[config.mk]
export PLATFORM = ihp-sg13g2
export DESIGN_NAME = wb_port_arbiter
export DESIGN_NICKNAME = d
export VERILOG_FILES = /design/src/rtl/rf_pkg.sv /design/src/rtl/rr_arb2.sv /design/src/rtl/wb_port_arbiter.sv
export SDC_FILE = /design/constraint.sdc
export NUM_CORES = 1
export LEC_CHECK = 0
export BUFFER_PORTS_ARGS = -buffer_cell sg13g2_buf_2
export CORE_MARGIN = 17
export CORE_UTILIZATION = 44
export DETAILED_ROUTE_END_ITERATION = 10
export PLACE_DENSITY = 0.77
export SLEW_MARGIN = 5
export SYNTH_ARGS = -nofsm -noshare
export SYNTH_HDL_FRONTEND = slang
export SYNTH_SLANG_ARGS = --single-unit
[constraint.sdc]
create_clock -name clk -period 1.1 [get_ports clk]
set_input_delay 0.11 -clock clk [delete_from_list [all_inputs] [get_ports clk]]
set_output_delay 0.11 -clock clk [all_outputs]
set_load 0.01 [all_outputs]
[src/rtl/rf_pkg.sv]
// rtl/rf_pkg.sv - register-file write-back shared constants
package rf_pkg;
  localparam int ADDR_W = 5;
  localparam int DATA_W = 32;
  localparam int CNT_W  = 16;

  // wb_sel encodings for the result mux
  localparam logic REQ_A = 1'b1;
  localparam logic REQ_B = 1'b0;

  localparam logic [ADDR_W-1:0] ZERO_REG = '0;
endpackage

[src/rtl/rr_arb2.sv]
// rtl/rr_arb2.sv - two-input round-robin grant driven by the last winner
module rr_arb2
  import rf_pkg::*;
(
  input  logic req_a_i,
  input  logic req_b_i,
  input  logic last_grant_i,
  input  logic en_i,
  output logic gnt_a_o,
  output logic gnt_b_o
);

  // On a tie the requester that did not win last time goes next.
  assign gnt_a_o = en_i && req_a_i && (!req_b_i || (last_grant_i == REQ_B));
  assign gnt_b_o = en_i && req_b_i && (!req_a_i || (last_grant_i == REQ_A));

endmodule

[src/rtl/wb_port_arbiter.sv]
// rtl/wb_port_arbiter.sv - shares the register-file write-back port between ALU (A) and load unit (B)
module wb_port_arbiter #(
  parameter int DATA_W = rf_pkg::DATA_W,
  parameter int ADDR_W = rf_pkg::ADDR_W,
  parameter int CNT_W  = rf_pkg::CNT_W
) (
  input  logic              clk,
  input  logic              rst_n,
  input  logic              a_valid,
  input  logic [ADDR_W-1:0] a_addr,
  input  logic [DATA_W-1:0] a_data,
  output logic              a_ready,
  input  logic              b_valid,
  input  logic [ADDR_W-1:0] b_addr,
  input  logic [DATA_W-1:0] b_data,
  output logic              b_ready,
  output logic              wb_en,
  output logic [ADDR_W-1:0] wb_addr,
  output logic [DATA_W-1:0] wb_data,
  output logic              wb_sel,
  input  logic              wb_ready,
  output logic [CNT_W-1:0]  cont_cnt
);
  import rf_pkg::REQ_A;
  import rf_pkg::REQ_B;

  localparam logic [ADDR_W-1:0] ZERO_ADDR = ADDR_W'(rf_pkg::ZERO_REG);

  logic              wb_en_q,   wb_en_d;
  logic [ADDR_W-1:0] wb_addr_q, wb_addr_d;
  logic [DATA_W-1:0] wb_data_q, wb_data_d;
  logic              wb_sel_q,  wb_sel_d;
  logic              last_q,    last_d;
  logic [CNT_W-1:0]  cnt_q,     cnt_d;

  logic              free;
  logic              gnt_a, gnt_b;
  logic [ADDR_W-1:0] gnt_addr;
  logic [DATA_W-1:0] gnt_data;

  assign free = !wb_en_q || wb_ready;

  // Gating with rst_n keeps both readies low while reset is held.
  rr_arb2 u_arb (
    .req_a_i      (a_valid),
    .req_b_i      (b_valid),
    .last_grant_i (last_q),
    .en_i         (free && rst_n),
    .gnt_a_o      (gnt_a),
    .gnt_b_o      (gnt_b)
  );

  assign gnt_addr = gnt_a ? a_addr : b_addr;
  assign gnt_data = gnt_a ? a_data : b_data;

  always_comb begin
    wb_en_d   = wb_en_q;
    wb_addr_d = wb_addr_q;
    wb_data_d = wb_data_q;
    wb_sel_d  = wb_sel_q;
    last_d    = last_q;
    cnt_d     = cnt_q;
    if (free) begin
      // Writes to the zero register are accepted but never reach the file.
      wb_en_d = (gnt_a || gnt_b) && (gnt_addr != ZERO_ADDR);
      if (gnt_a || gnt_b) begin
        wb_addr_d = gnt_addr;
        wb_data_d = gnt_data;
        wb_sel_d  = gnt_a ? REQ_A : REQ_B;
        last_d    = gnt_a ? REQ_A : REQ_B;
      end
      if (a_valid && b_valid && (cnt_q != '1)) begin
        cnt_d = cnt_q + 1'b1;
      end
    end
  end

  always_ff @(posedge clk or negedge rst_n) begin
    if (!rst_n) begin
      wb_en_q   <= 1'b0;
      wb_addr_q <= '0;
      wb_data_q <= '0;
      wb_sel_q  <= 1'b0;
      last_q    <= 1'b0;
      cnt_q     <= '0;
    end else begin
      wb_en_q   <= wb_en_d;
      wb_addr_q <= wb_addr_d;
      wb_data_q <= wb_data_d;
      wb_sel_q  <= wb_sel_d;
      last_q    <= last_d;
      cnt_q     <= cnt_d;
    end
  end

  assign a_ready  = gnt_a;
  assign b_ready  = gnt_b;
  assign wb_en    = wb_en_q;
  assign wb_addr  = wb_addr_q;
  assign wb_data  = wb_data_q;
  assign wb_sel   = wb_sel_q;
  assign cont_cnt = cnt_q;

endmodule

==> out/results.md, run 1 <==
| Parameter | Reported |
|:---|:---|
| Via count | 2274 |
| Pre-antenna DRT Iters | 4 |
| DP Wirelength | 9.42 mm |
| Simple logic cell fraction of the synthesized area | 0.0952 |
| Post-route ant nets | 0 |
| Cts hold-fix bufs | 0 |
| Number of H-tree branching levels | 3 |
| Via density per instance | 5.51 |
| Worst setup skew after layout | 8.90 ps |
| Number of well taps | 0 |
| Worst Path Arrival | 1290 ps |
| Maximum vdd drop | 0.00752 V |
| CTS buffer count | 9 |
| Crit end category | register |
| Power density normalized to cell area | 886 mW/mm^2 |
| Slew headroom | 0.906 |
| Number of maximum-capacitance constraint violations | 0 |
| Fraction of the core area covered by cells at the end of the flow | 0.652 |
| Sequential cell area fraction in the yosys report | 0.552 |
| Initial core utilization | 0.457 |
| Number of I/O port buffers | 135 |
| Maximum cell stage delay along the critical path | 200 ps |
| Maximum number of pins on one net before global-route repair | 9 |
| Worst min-delay path category | input pin to register |
| Final setup slack of the worst path | -69.9 ps |
| Wire length of the first global-routing pass | 16.8 mm |
| Cell Chain, Critical Path | nand2b_1 -> buf_1 -> nand4_1 -> buf_4 -> buf_1 -> buf_4 -> mux2_1 -> mux2_1 |
| Library cell contributing the largest single delay on the critical path | dfrbpq_2 |
| Highest achievable clock rate | 855 MHz |
| Outcome | finished with violations |
| Average wire length per cell after detail routing | 28.2 um |
| Placeable core area | 0.0107 mm^2 |
| Synthesized area per cell | 23.0 um^2 |
| Multiplexer share of the synthesized area | 0.279 |
| Number of DRC violations after detailed-routing iteration 0 | 155 |
| Failing checks | negative setup slack |
| Worst Path Max Fanout | 7 |
| Fraction of synthesized cell area in xor and xnor cells | 0.0268 |
| Clock insertion delay at the later pin of the skew report | 240 ps |
| Fraction of the mapped netlist area in compound gates | 0.0190 |
| Number of buffers on the longest clock path | 2 |
| Crit Path Class | register to register |
| Most used flip-flop cell after synthesis | dfrbpq_1 |
| Root Buffer | buf_4 |
| Flip-flop and latch count after synthesis | 55 |
| Fraction of the cycle the final worst path needs | 1.06 |
| Number of inserted diodes | 0 |
| Crit path time final | 1170 ps |
| Setup crit start kind | register |
| Unrepaired setup endpoints after global routing | true |
| Pins over their fanout limit | 0 |
| Fin nets | 487 |
| Total Die Area | 0.0194 mm^2 |
| Top library cells by usage in the layout, fill and taps aside | buf_2, mux2_1, dfrbpq_1, buf_1, buf_8 |
| Hold slack final | 57.3 ps |
| Cell total after placement | 384 |
| Synthesized area | 0.00488 mm^2 |
| Number of hold violations in the final report | 0 |
| Vias in the first global route | 2383 |
| Final setup fails | 26 |
| Layout overhead on the synthesized area | 42.8% |
| CTS tree | done |
| Required time at the endpoint of the critical path | 1220 ps |
| Standard-cell rows | 27 |
| Leak pwr | 0.287 uW |
| Fraction of final layout cells sized beyond drive strength 1 | 0.431 |
| Number of antenna violations at the first check in global routing | 0 |
| Worst-Margin Slew | 235 ps |
| Die Y | 139 um |
| Clock slew seen by the registers of the worst setup and hold paths | 50 ps |
| Dominant combinational cell family by area after synthesis | multiplexers |
| Gpl congestion | 0.554 |
| Total number of yosys warnings | 1 |
| Wire length reported by the detailed router | 11.7 mm |
| DR DRC count | 0 |
| Post-layout instance count excluding filler cells | 413 |
| Sink Count | 55 |
| Post-Synthesis Net Count | 291 |
| Total track usage | 0.0799 |
| Slew Viols, Final | 0 |
| Grt ovf | 0 |
| Filler cell count | 516 |
| X dimension of the die | 139 um |
| Top-level I/O count | 136 |
| Count of cell types in the netlist | 24 |
| Leading cell type in the layout, fill and taps excluded | buf_2 |
| Number of instances in the synthesized netlist | 212 |
power breakdown:
group | switching [uW] | internal [uW] | total [uW]
sequential | 203 | 3440 | 3650
combinational | 695 | 1050 | 1740
clock | 420 | 365 | 786
kinds of logic after synthesis:
family	after synthesis
multiplexers	75
AND/OR/NAND/NOR	48
flip-flops	55
AO/OA/AOI/OAI	9
XOR/XNOR	9
buffers and inverters	16
what timing repair did:
action / CTS / global route
endpoints found under the setup margin: 9 / 52
setup buffers: 6 / 8
resized for setup: 5 / 42
hold endpoints to repair: 0 / 0
pin swaps: 1 / 8
registers in the layout (all words and copies together) (netlist names):
| name | count |
|---|---|
| wb_data | 32 |
| cont_cnt | 16 |
| wb_addr | 5 |
| last_q | 1 |
| wb_en | 1 |
per-layer routing:
metal	GRT usage	vias to the layer above	routed length [um]
Metal4	0.00216	0	141
Metal2	0.214	1053	6850
Metal3	0.116	14	4660
Metal1	-	1207	-
Metal5	0	-	0
final timing paths:
path | startpoint | endpoint | slack, ps | cells past startpoint
setup / recovery | wb_en$_DFFE_PN0P_ | wb_data[2]$_DFFE_PN0P_ | -70 | 8
hold / removal | a_data[11] | wb_data[11]$_DFFE_PN0P_ | 60 | 2
setup reg to reg | wb_en$_DFFE_PN0P_ | wb_data[2]$_DFFE_PN0P_ | -70 | 8
hold reg to reg | cont_cnt[11]$_DFFE_PN0P_ | cont_cnt[11]$_DFFE_PN0P_ | 310 | 1
max in group asynchronous | rst_n | wb_data[19]$_DFFE_PN0P_ | 410 | 4
min in group asynchronous | rst_n | wb_data[29]$_DFFE_PN0P_ | 240 | 2
Yosys cell counts (all sizes together), types with 3 or more instances:
library cell	number	area [um^2]
inv	5	27.2
nor2	4	29.0
nand2b	4	36.3
and2	4	36.3
a21o	3	38.1
o21ai	3	27.2
and4	4	58.1
nor4	4	43.5
buf	11	109
nand4	6	65.3
mux2	75	1360
a21oi	3	27.2
nand2	8	58.1
xnor2	8	116
nand3	8	72.6
dfrbpq	55	2690
cell type report:
type	count	area (um^2)	share of cell area
flip-flops and latches	55	2700	0.387
inverters	5	45.4	0.00651
multi-input cells	141	2070	0.297
clock buffers	15	174	0.0250
repair buffers	196	1970	0.283
clock inverters	1	5.44	0.000781
per-stage QoR:
stage                     setup slack, ps  area (um^2)  power, uW  TNS (ps)
after detailed placement            -2.20         6380       5300     -2.20
after global routing                 -151         6970       6450     -3380
after floorplan                      4.01         4900       4510         0
after CTS                           -6.99         6620       6110     -6.99
after global placement               37.6         6380       5260         0
final                               -69.9         6970       6170     -1170
critical path: cells and delay by family (launching register included):
kind | cells | cell delay, ps
buffers and inverters | 4 | 440
flip-flops | 1 | 200
multiplexers | 2 | 280
AND/OR/NAND/NOR | 2 | 130
Note: power is estimated with default switching activity, not from simulation.
==> run 2, diff against run 1 <==
--- a/config.mk
+++ b/config.mk
@@ -10,6 +10,7 @@
 export CORE_UTILIZATION = 44
 export DETAILED_ROUTE_END_ITERATION = 10
 export PLACE_DENSITY = 0.77
+export RECOVER_POWER = 100
 export SLEW_MARGIN = 5
 export SYNTH_ARGS = -nofsm -noshare
 export SYNTH_HDL_FRONTEND = slang
==> out/results.md, run 2 (synthesis gave the netlist of run 1 again) <==
| Parameter | Reported | vs previous |
|:---|:---|:---|
| Total negative slack for setup checks | -1080 ps | was -1170 ps |
| Source of the critical timing path | wb_en$_DFFE_PN0P_ | unchanged |
| Outcome | finished with violations | unchanged |
| Crit Path Class | register to register | unchanged |
| Setup crit start kind | register | unchanged |
| Wire length reported by the detailed router | 11.6 mm | was 11.7 mm |
| Internal power component | 4760 uW | was 4860 uW |
| Startpoint of the worst register-to-register path | wb_en$_DFFE_PN0P_ | unchanged |
| Failing checks | negative setup slack | unchanged |
| DP Wirelength | 9.42 mm | unchanged |
| Crit end category | register | unchanged |
| Root Buffer | buf_4 | unchanged |
| Number of hold violations in the final report | 0 | unchanged |
| Worst Path Arrival | 1290 ps | about the same |
| Required time at the endpoint of the critical path | 1220 ps | about the same |
| Die Y | 139 um | unchanged |
| Pre-CTS worst setup slack | -2.20 ps | unchanged |
| Switching power as a share of total power | 0.216 | was 0.214 |
| Layout overhead on the synthesized area | 41.1% | was 42.8% |
| Number of I/O port buffers | 135 | unchanged |
| Proportion of power drawn by flip-flops and latches | 0.599 | was 0.590 |
| Initial core utilization | 0.457 | unchanged |
| Gpl congestion | 0.554 | unchanged |
| Number of maximum-capacitance constraint violations | 0 | unchanged |
| Post-route ant nets | 0 | unchanged |
| Placeable core area | 0.0107 mm^2 | unchanged |
| Slew headroom | 0.906 | about the same |
| Grt ovf | 0 | unchanged |
| Vias in the first global route | 2383 | unchanged |
| Leak pwr | 0.286 uW | was 0.287 uW |
| Launch instance of the worst min-delay path | a_data[11] | unchanged |
| Routed Metal2 length | 6.68 mm | was 6.85 mm |
| Slew Viols, Final | 0 | unchanged |
| Maximum number of pins on one net before global-route repair | 9 | unchanged |
| Average wire length per cell after detail routing | 28.0 um | was 28.2 um |
| Number of well taps | 0 | unchanged |
| Fin nets | 487 | unchanged |
| Via density per instance | 5.47 | was 5.51 |
| Gate power share | 0.271 | was 0.282 |
| Number of H-tree branching levels | 3 | unchanged |
| Number of buffers on the longest clock path | 2 | unchanged |
| Clock insertion delay at the later pin of the skew report | 240 ps | about the same |
| Number of DRC violations after detailed-routing iteration 0 | 152 | was 155 |
| DR DRC count | 0 | unchanged |
| X dimension of the die | 139 um | unchanged |
| Total Die Area | 0.0194 mm^2 | unchanged |
| Share of power burned in the clock network | 0.130 | was 0.127 |
| Crit path time final | 1170 ps | about the same |
| Highest achievable clock rate | 857 MHz | was 855 MHz |
| Number of inserted diodes | 0 | unchanged |
| Number of antenna violations at the first check in global routing | 0 | unchanged |
| Filler cell count | 544 | was 516 |
| Via count | 2260 | was 2274 |
| Max FFs per register | 32 | unchanged |
| Cts hold-fix bufs | 0 | unchanged |
| Power density normalized to cell area | 881 mW/mm^2 | was 886 mW/mm^2 |
| Final setup slack of the worst path | -67.1 ps | was -69.9 ps |
| Maximum vdd drop | 0.00774 V | was 0.00752 V |
| Total track usage | 0.0799 | unchanged |
| Worst min-delay path category | input pin to register | unchanged |
| CTS tree | done | unchanged |
| Psw | 1310 uW | was 1320 uW |
| Pre-antenna DRT Iters | 4 | unchanged |
| Sink Count | 55 | unchanged |
| Metal3 WL post-DR | 4.64 mm | was 4.66 mm |
| Worst Path Max Fanout | 7 | unchanged |
| Wire length of the first global-routing pass | 16.8 mm | unchanged |
| Final setup fails | 26 | unchanged |
| Fraction of final layout cells sized beyond drive strength 1 | 0.324 | was 0.431 |
| Fraction of the cycle the final worst path needs | 1.06 | about the same |
| Pins over their fanout limit | 0 | unchanged |
| Standard-cell rows | 27 | unchanged |
| Unrepaired setup endpoints after global routing | true | unchanged |
| Worst-Margin Slew | 237 ps | was 235 ps |
| Leading cell type in the layout, fill and taps excluded | buf_2 | unchanged |
| CTS buffer count | 9 | unchanged |
| Hold slack final | 57.2 ps | was 57.3 ps |
| Top library cells by usage in the layout, fill and taps aside | buf_2, buf_1, mux2_1, dfrbpq_1, buf_8 | was buf_2, mux2_1, dfrbpq_1, buf_1, buf_8 |
| Metal4 routed WL | 267 um | was 141 um |
| Worst setup skew after layout | 8.84 ps | was 8.90 ps |
| Top-level I/O count | 136 | unchanged |
| Clock slew seen by the registers of the worst setup and hold paths | 50 ps | about the same |
run 2: metal layers:
layer / GRT usage / part of all wire / vias up
Metal5: 0 / 0 / -
Metal4: 0.00216 / 0.023 / 0
Metal3: 0.116 / 0.40 / 16
Metal2: 0.214 / 0.58 / 1037
Metal1: - / - / 1207
run 2: layout make-up:
type / count / area [um^2] / area share
sequential: 55 / 2700 / 0.392
timing repair buffer: 196 / 1890 / 0.275
multi-input combinational: 141 / 2070 / 0.301
clock buffer: 15 / 174 / 0.0253
clock inverter: 1 / 5.44 / 0.000791
inverter: 5 / 45.4 / 0.00659
run 2: worst paths after layout:
path	to	slack [ps]	cells past startpoint
max	wb_data[2]$_DFFE_PN0P_	-70	8
min	wb_data[11]$_DFFE_PN0P_	60	2
max reg2reg	wb_data[2]$_DFFE_PN0P_	-70	8
min reg2reg	cont_cnt[11]$_DFFE_PN0P_	310	1
max in group asynchronous	wb_data[19]$_DFFE_PN0P_	260	4
min in group asynchronous	last_q$_DFFE_PN0P_	280	2
run 2: repair_timing:
item	CTS	global route
resized for setup	5	42
setup buffers	6	8
pin swaps	1	8
setup endpoints to repair	9	52
run 2: power groups by stage:
| stage | Clock (uW) | Combinational, uW | Sequential, uW |
|---|---|---|---|
| after CTS | 808 | 1650 | 3650 |
| after detailed placement | 0 | 1620 | 3680 |
| after global routing | 877 | 1790 | 3680 |
| after global placement | 0 | 1590 | 3670 |
| final | 786 | 1650 | 3640 |
| after floorplan | 0 | 724 | 3790 |
run 2: critical path: stages (launching register included):
cell and delay [ps]:
dfrbpq_2 200, nand2b_1 90, buf_1 90, nand4_1 40, buf_4 110, buf_1 100
buf_4 140, mux2_1 170, mux2_1 110
run 2: through the flow:
step | utilization | cells | power, uW | area (um^2)
finish | 0.645 | 413 | 6070 | 6890
global route | 0.645 | 413 | 6350 | 6890
CTS | 0.620 | 406 | 6110 | 6620
detailed placement | 0.597 | 384 | 5300 | 6380
global placement | 0.597 | 384 | 5260 | 6380
floorplan | - | 212 | 4510 | 4900
==> run 3, diff against run 2 <==
--- a/config.mk
+++ b/config.mk
@@ -10,7 +10,8 @@
 export CORE_UTILIZATION = 44
 export DETAILED_ROUTE_END_ITERATION = 10
 export PLACE_DENSITY = 0.77
-export RECOVER_POWER = 100
+export RECOVER_POWER = 50
+export REMOVE_ABC_BUFFERS = 1
 export SLEW_MARGIN = 5
 export SYNTH_ARGS = -nofsm -noshare
 export SYNTH_HDL_FRONTEND = slang
==> out/results.md, run 3 (synthesis gave the netlist of run 1 again) <==
| Parameter | Reported | vs previous |
|:---|:---|:---|
| Fraction of the cycle the final worst path needs | 0.962 | was 1.06 |
| Via count | 2221 | was 2260 |
| CTS buffer count | 9 | unchanged |
| Top-level I/O count | 136 | unchanged |
| Standard-cell rows | 27 | unchanged |
| Pins over their fanout limit | 0 | unchanged |
| Top library cells by usage in the layout, fill and taps aside | buf_2, buf_1, mux2_1, dfrbpq_1, buf_4 | was buf_2, buf_1, mux2_1, dfrbpq_1, buf_8 |
| Number of maximum-capacitance constraint violations | 0 | unchanged |
| Crit end category | register | unchanged |
| Number of I/O port buffers | 135 | unchanged |
| Fraction of final layout cells sized beyond drive strength 1 | 0.322 | was 0.324 |
| Cell type group with the largest total delay on the critical path | simple AND/OR/NAND/NOR gates | was buffers and inverters |
| Number of buffers on the longest clock path | 2 | unchanged |
| Metal3 WL post-DR | 4.44 mm | was 4.64 mm |
| Clock insertion delay at the later pin of the skew report | 230 ps | was 240 ps |
| Average wire length per cell after detail routing | 28.0 um | about the same |
| Number of inserted diodes | 0 | unchanged |
| Terminus of the critical flop-to-flop path | cont_cnt[11]$_DFFE_PN0P_ | was wb_data[2]$_DFFE_PN0P_ |
| Worst setup skew after layout | 3.63 ps | was 8.84 ps |
| Placeable core area | 0.0107 mm^2 | unchanged |
| Grt ovf | 0 | unchanged |
| Leading cell type in the layout, fill and taps excluded | buf_2 | unchanged |
| Unrepaired setup endpoints after global routing | true | unchanged |
| Clock slew seen by the registers of the worst setup and hold paths | 50 ps | about the same |
| Cell Chain, Critical Path | nand2b_1 -> buf_2 -> and4_2 -> buf_1 -> buf_1 -> nand3b_1 -> xnor2_1 | was nand2b_1 -> buf_1 -> nand4_1 -> buf_4 -> buf_1 -> buf_4 -> mux2_1 -> mux2_1 |
| Worst hold path endpoint | wb_data[5]$_DFFE_PN0P_ | was wb_data[11]$_DFFE_PN0P_ |
| Gpl congestion | 0.566 | was 0.554 |
| Vias in the first global route | 2343 | was 2383 |
| Setup crit start kind | register | unchanged |
| Initial core utilization | 0.457 | unchanged |
| Number of antenna violations at the first check in global routing | 0 | unchanged |
| Worst Path Max Fanout | 8 | was 7 |
| Total track usage | 0.0771 | was 0.0799 |
| Power density normalized to cell area | 888 mW/mm^2 | was 881 mW/mm^2 |
| Crit path time final | 1060 ps | was 1170 ps |
| Leak pwr | 0.292 uW | was 0.286 uW |
| Pre-antenna DRT Iters | 4 | unchanged |
| R2r worst-path depth | 7 | was 8 |
| Max FFs per register | 32 | unchanged |
| Wire length reported by the detailed router | 11.4 mm | was 11.6 mm |
| R2R Setup Slk | 40 ps | was -70 ps |
| Fin nets | 487 | unchanged |
| Final setup fails | 0 | was 26 |
| Hold slack final | 72.6 ps | was 57.2 ps |
| Total Die Area | 0.0194 mm^2 | unchanged |
| Root Buffer | buf_4 | unchanged |
| Metal4 routed WL | 190 um | was 267 um |
| Library cell contributing the largest single delay on the critical path | and4_2 | was dfrbpq_2 |
| Maximum vdd drop | 0.00750 V | was 0.00774 V |
| Maximum number of pins on one net before global-route repair | 9 | unchanged |
| Slew headroom | 0.896 | was 0.906 |
| Die Y | 139 um | unchanged |
| CTS tree | done | unchanged |
| Wire length of the first global-routing pass | 16.5 mm | was 16.8 mm |
| Post-DP Area | 0.00639 mm^2 | was 0.00638 mm^2 |
| DR DRC count | 0 | unchanged |
| Launch instance of the worst min-delay path | a_data[5] | was a_data[11] |
| Worst Path Arrival | 1170 ps | was 1290 ps |
| Design area | 0.00670 mm^2 | was 0.00689 mm^2 |
| Highest achievable clock rate | 945 MHz | was 857 MHz |
| Number of well taps | 0 | unchanged |
| Worst-Margin Slew | 260 ps | was 237 ps |
| Post-route ant nets | 0 | unchanged |
| Layout overhead on the synthesized area | 37.3% | was 41.1% |
| CP most frequent cell | buf_1 |  |
| Slew Viols, Final | 0 | unchanged |
| Outcome | finished clean | was finished with violations |
| X dimension of the die | 139 um | unchanged |
| Number of DRC violations after detailed-routing iteration 0 | 135 | was 152 |
| Required time at the endpoint of the critical path | 1210 ps | was 1220 ps |
| DP Wirelength | 9.32 mm | was 9.42 mm |
| Crit Path Class | register to register | unchanged |
| Source of the critical timing path | wb_en$_DFFE_PN0P_ | unchanged |
| WHS Path Cells | 2 | unchanged |
| Number of H-tree branching levels | 3 | unchanged |
| Worst min-delay path category | input pin to register | unchanged |
| Via density per instance | 5.46 | was 5.47 |
| Maximum cell stage delay along the critical path | 230 ps | was 200 ps |
| Routed Metal2 length | 6.75 mm | was 6.68 mm |
| Number of hold violations in the final report | 0 | unchanged |
| Critical path buffers and inverters | 3 | was 4 |
| Sink Count | 55 | unchanged |
| Startpoint of the worst register-to-register path | wb_en$_DFFE_PN0P_ | unchanged |
[run 3: power breakdown]
part / switching, uW / internal, uW
sequential: 206 / 3440
combinational: 674 / 918
clock: 399 / 305
[run 3: final cells by class]
type,count,area (um^2)
Inverter,5,32.7
Clock buffer,9,131
Sequential cell,55,2700
Timing Repair Buffer,196,1770
Multi-Input combinational cell,141,2060
Clock inverter,1,5.44
Fill cell,565,3980
[run 3: timing repair]
| action | in CTS | in global routing |
|---|---|---|
| setup buffers | 3 | 14 |
| cloned | 0 | 0 |
| hold buffers | 0 | 0 |
| setup endpoints to repair | 3 | 31 |
| resized for setup | 1 | 18 |
| pin swaps | 2 | 3 |
[run 3: worst register-to-register path: stages, from the launching register on]
cell and delay, ps:
dfrbpq_1 180, nand2b_1 60, buf_2 130, and4_2 230, buf_1 80, buf_1 70
nand3b_1 100, xnor2_1 110
[run 3: how the worst max path moves through the flow]
stage,end,slack [ps],depth (start not counted)
final,cont_cnt[11]$_DFFE_PN0P_,40,7
after global routing,cont_cnt[7]$_DFFE_PN0P_,-30,4
after CTS,cont_cnt[13]$_DFFE_PN0P_,10,5
after detailed placement,wb_data[1]$_DFFE_PN0P_,-0.06,7
after global placement,wb_data[15]$_DFFE_PN0P_,30,7
after floorplan,wb_addr[0]$_DFFE_PN0P_,-1400,4
[run 3: metal layers]
metal	GRT usage	share of wire	vias to the layer above
Metal1	-	-	1201
Metal2	0.211	0.59	991
Metal3	0.110	0.39	29
Metal4	0	0.017	0
Metal5	0	0	-
[run 3: stage by stage]
| step | utilization | TNS [ps] | power, uW | instances | setup slack [ps] |
|---|---|---|---|---|---|
| final | 0.627 | 0 | 5940 | 407 | 41.7 |
| after global routing | 0.627 | -66.5 | 6230 | 407 | -25.9 |
| after CTS | 0.614 | 0 | 6040 | 393 | 9.70 |
| after detailed placement | 0.599 | -0.0601 | 5310 | 380 | -0.0601 |
| after global placement | 0.599 | 0 | 5270 | 380 | 31.9 |
| after floorplan | - | -55660 | 4550 | 201 | -1400 |
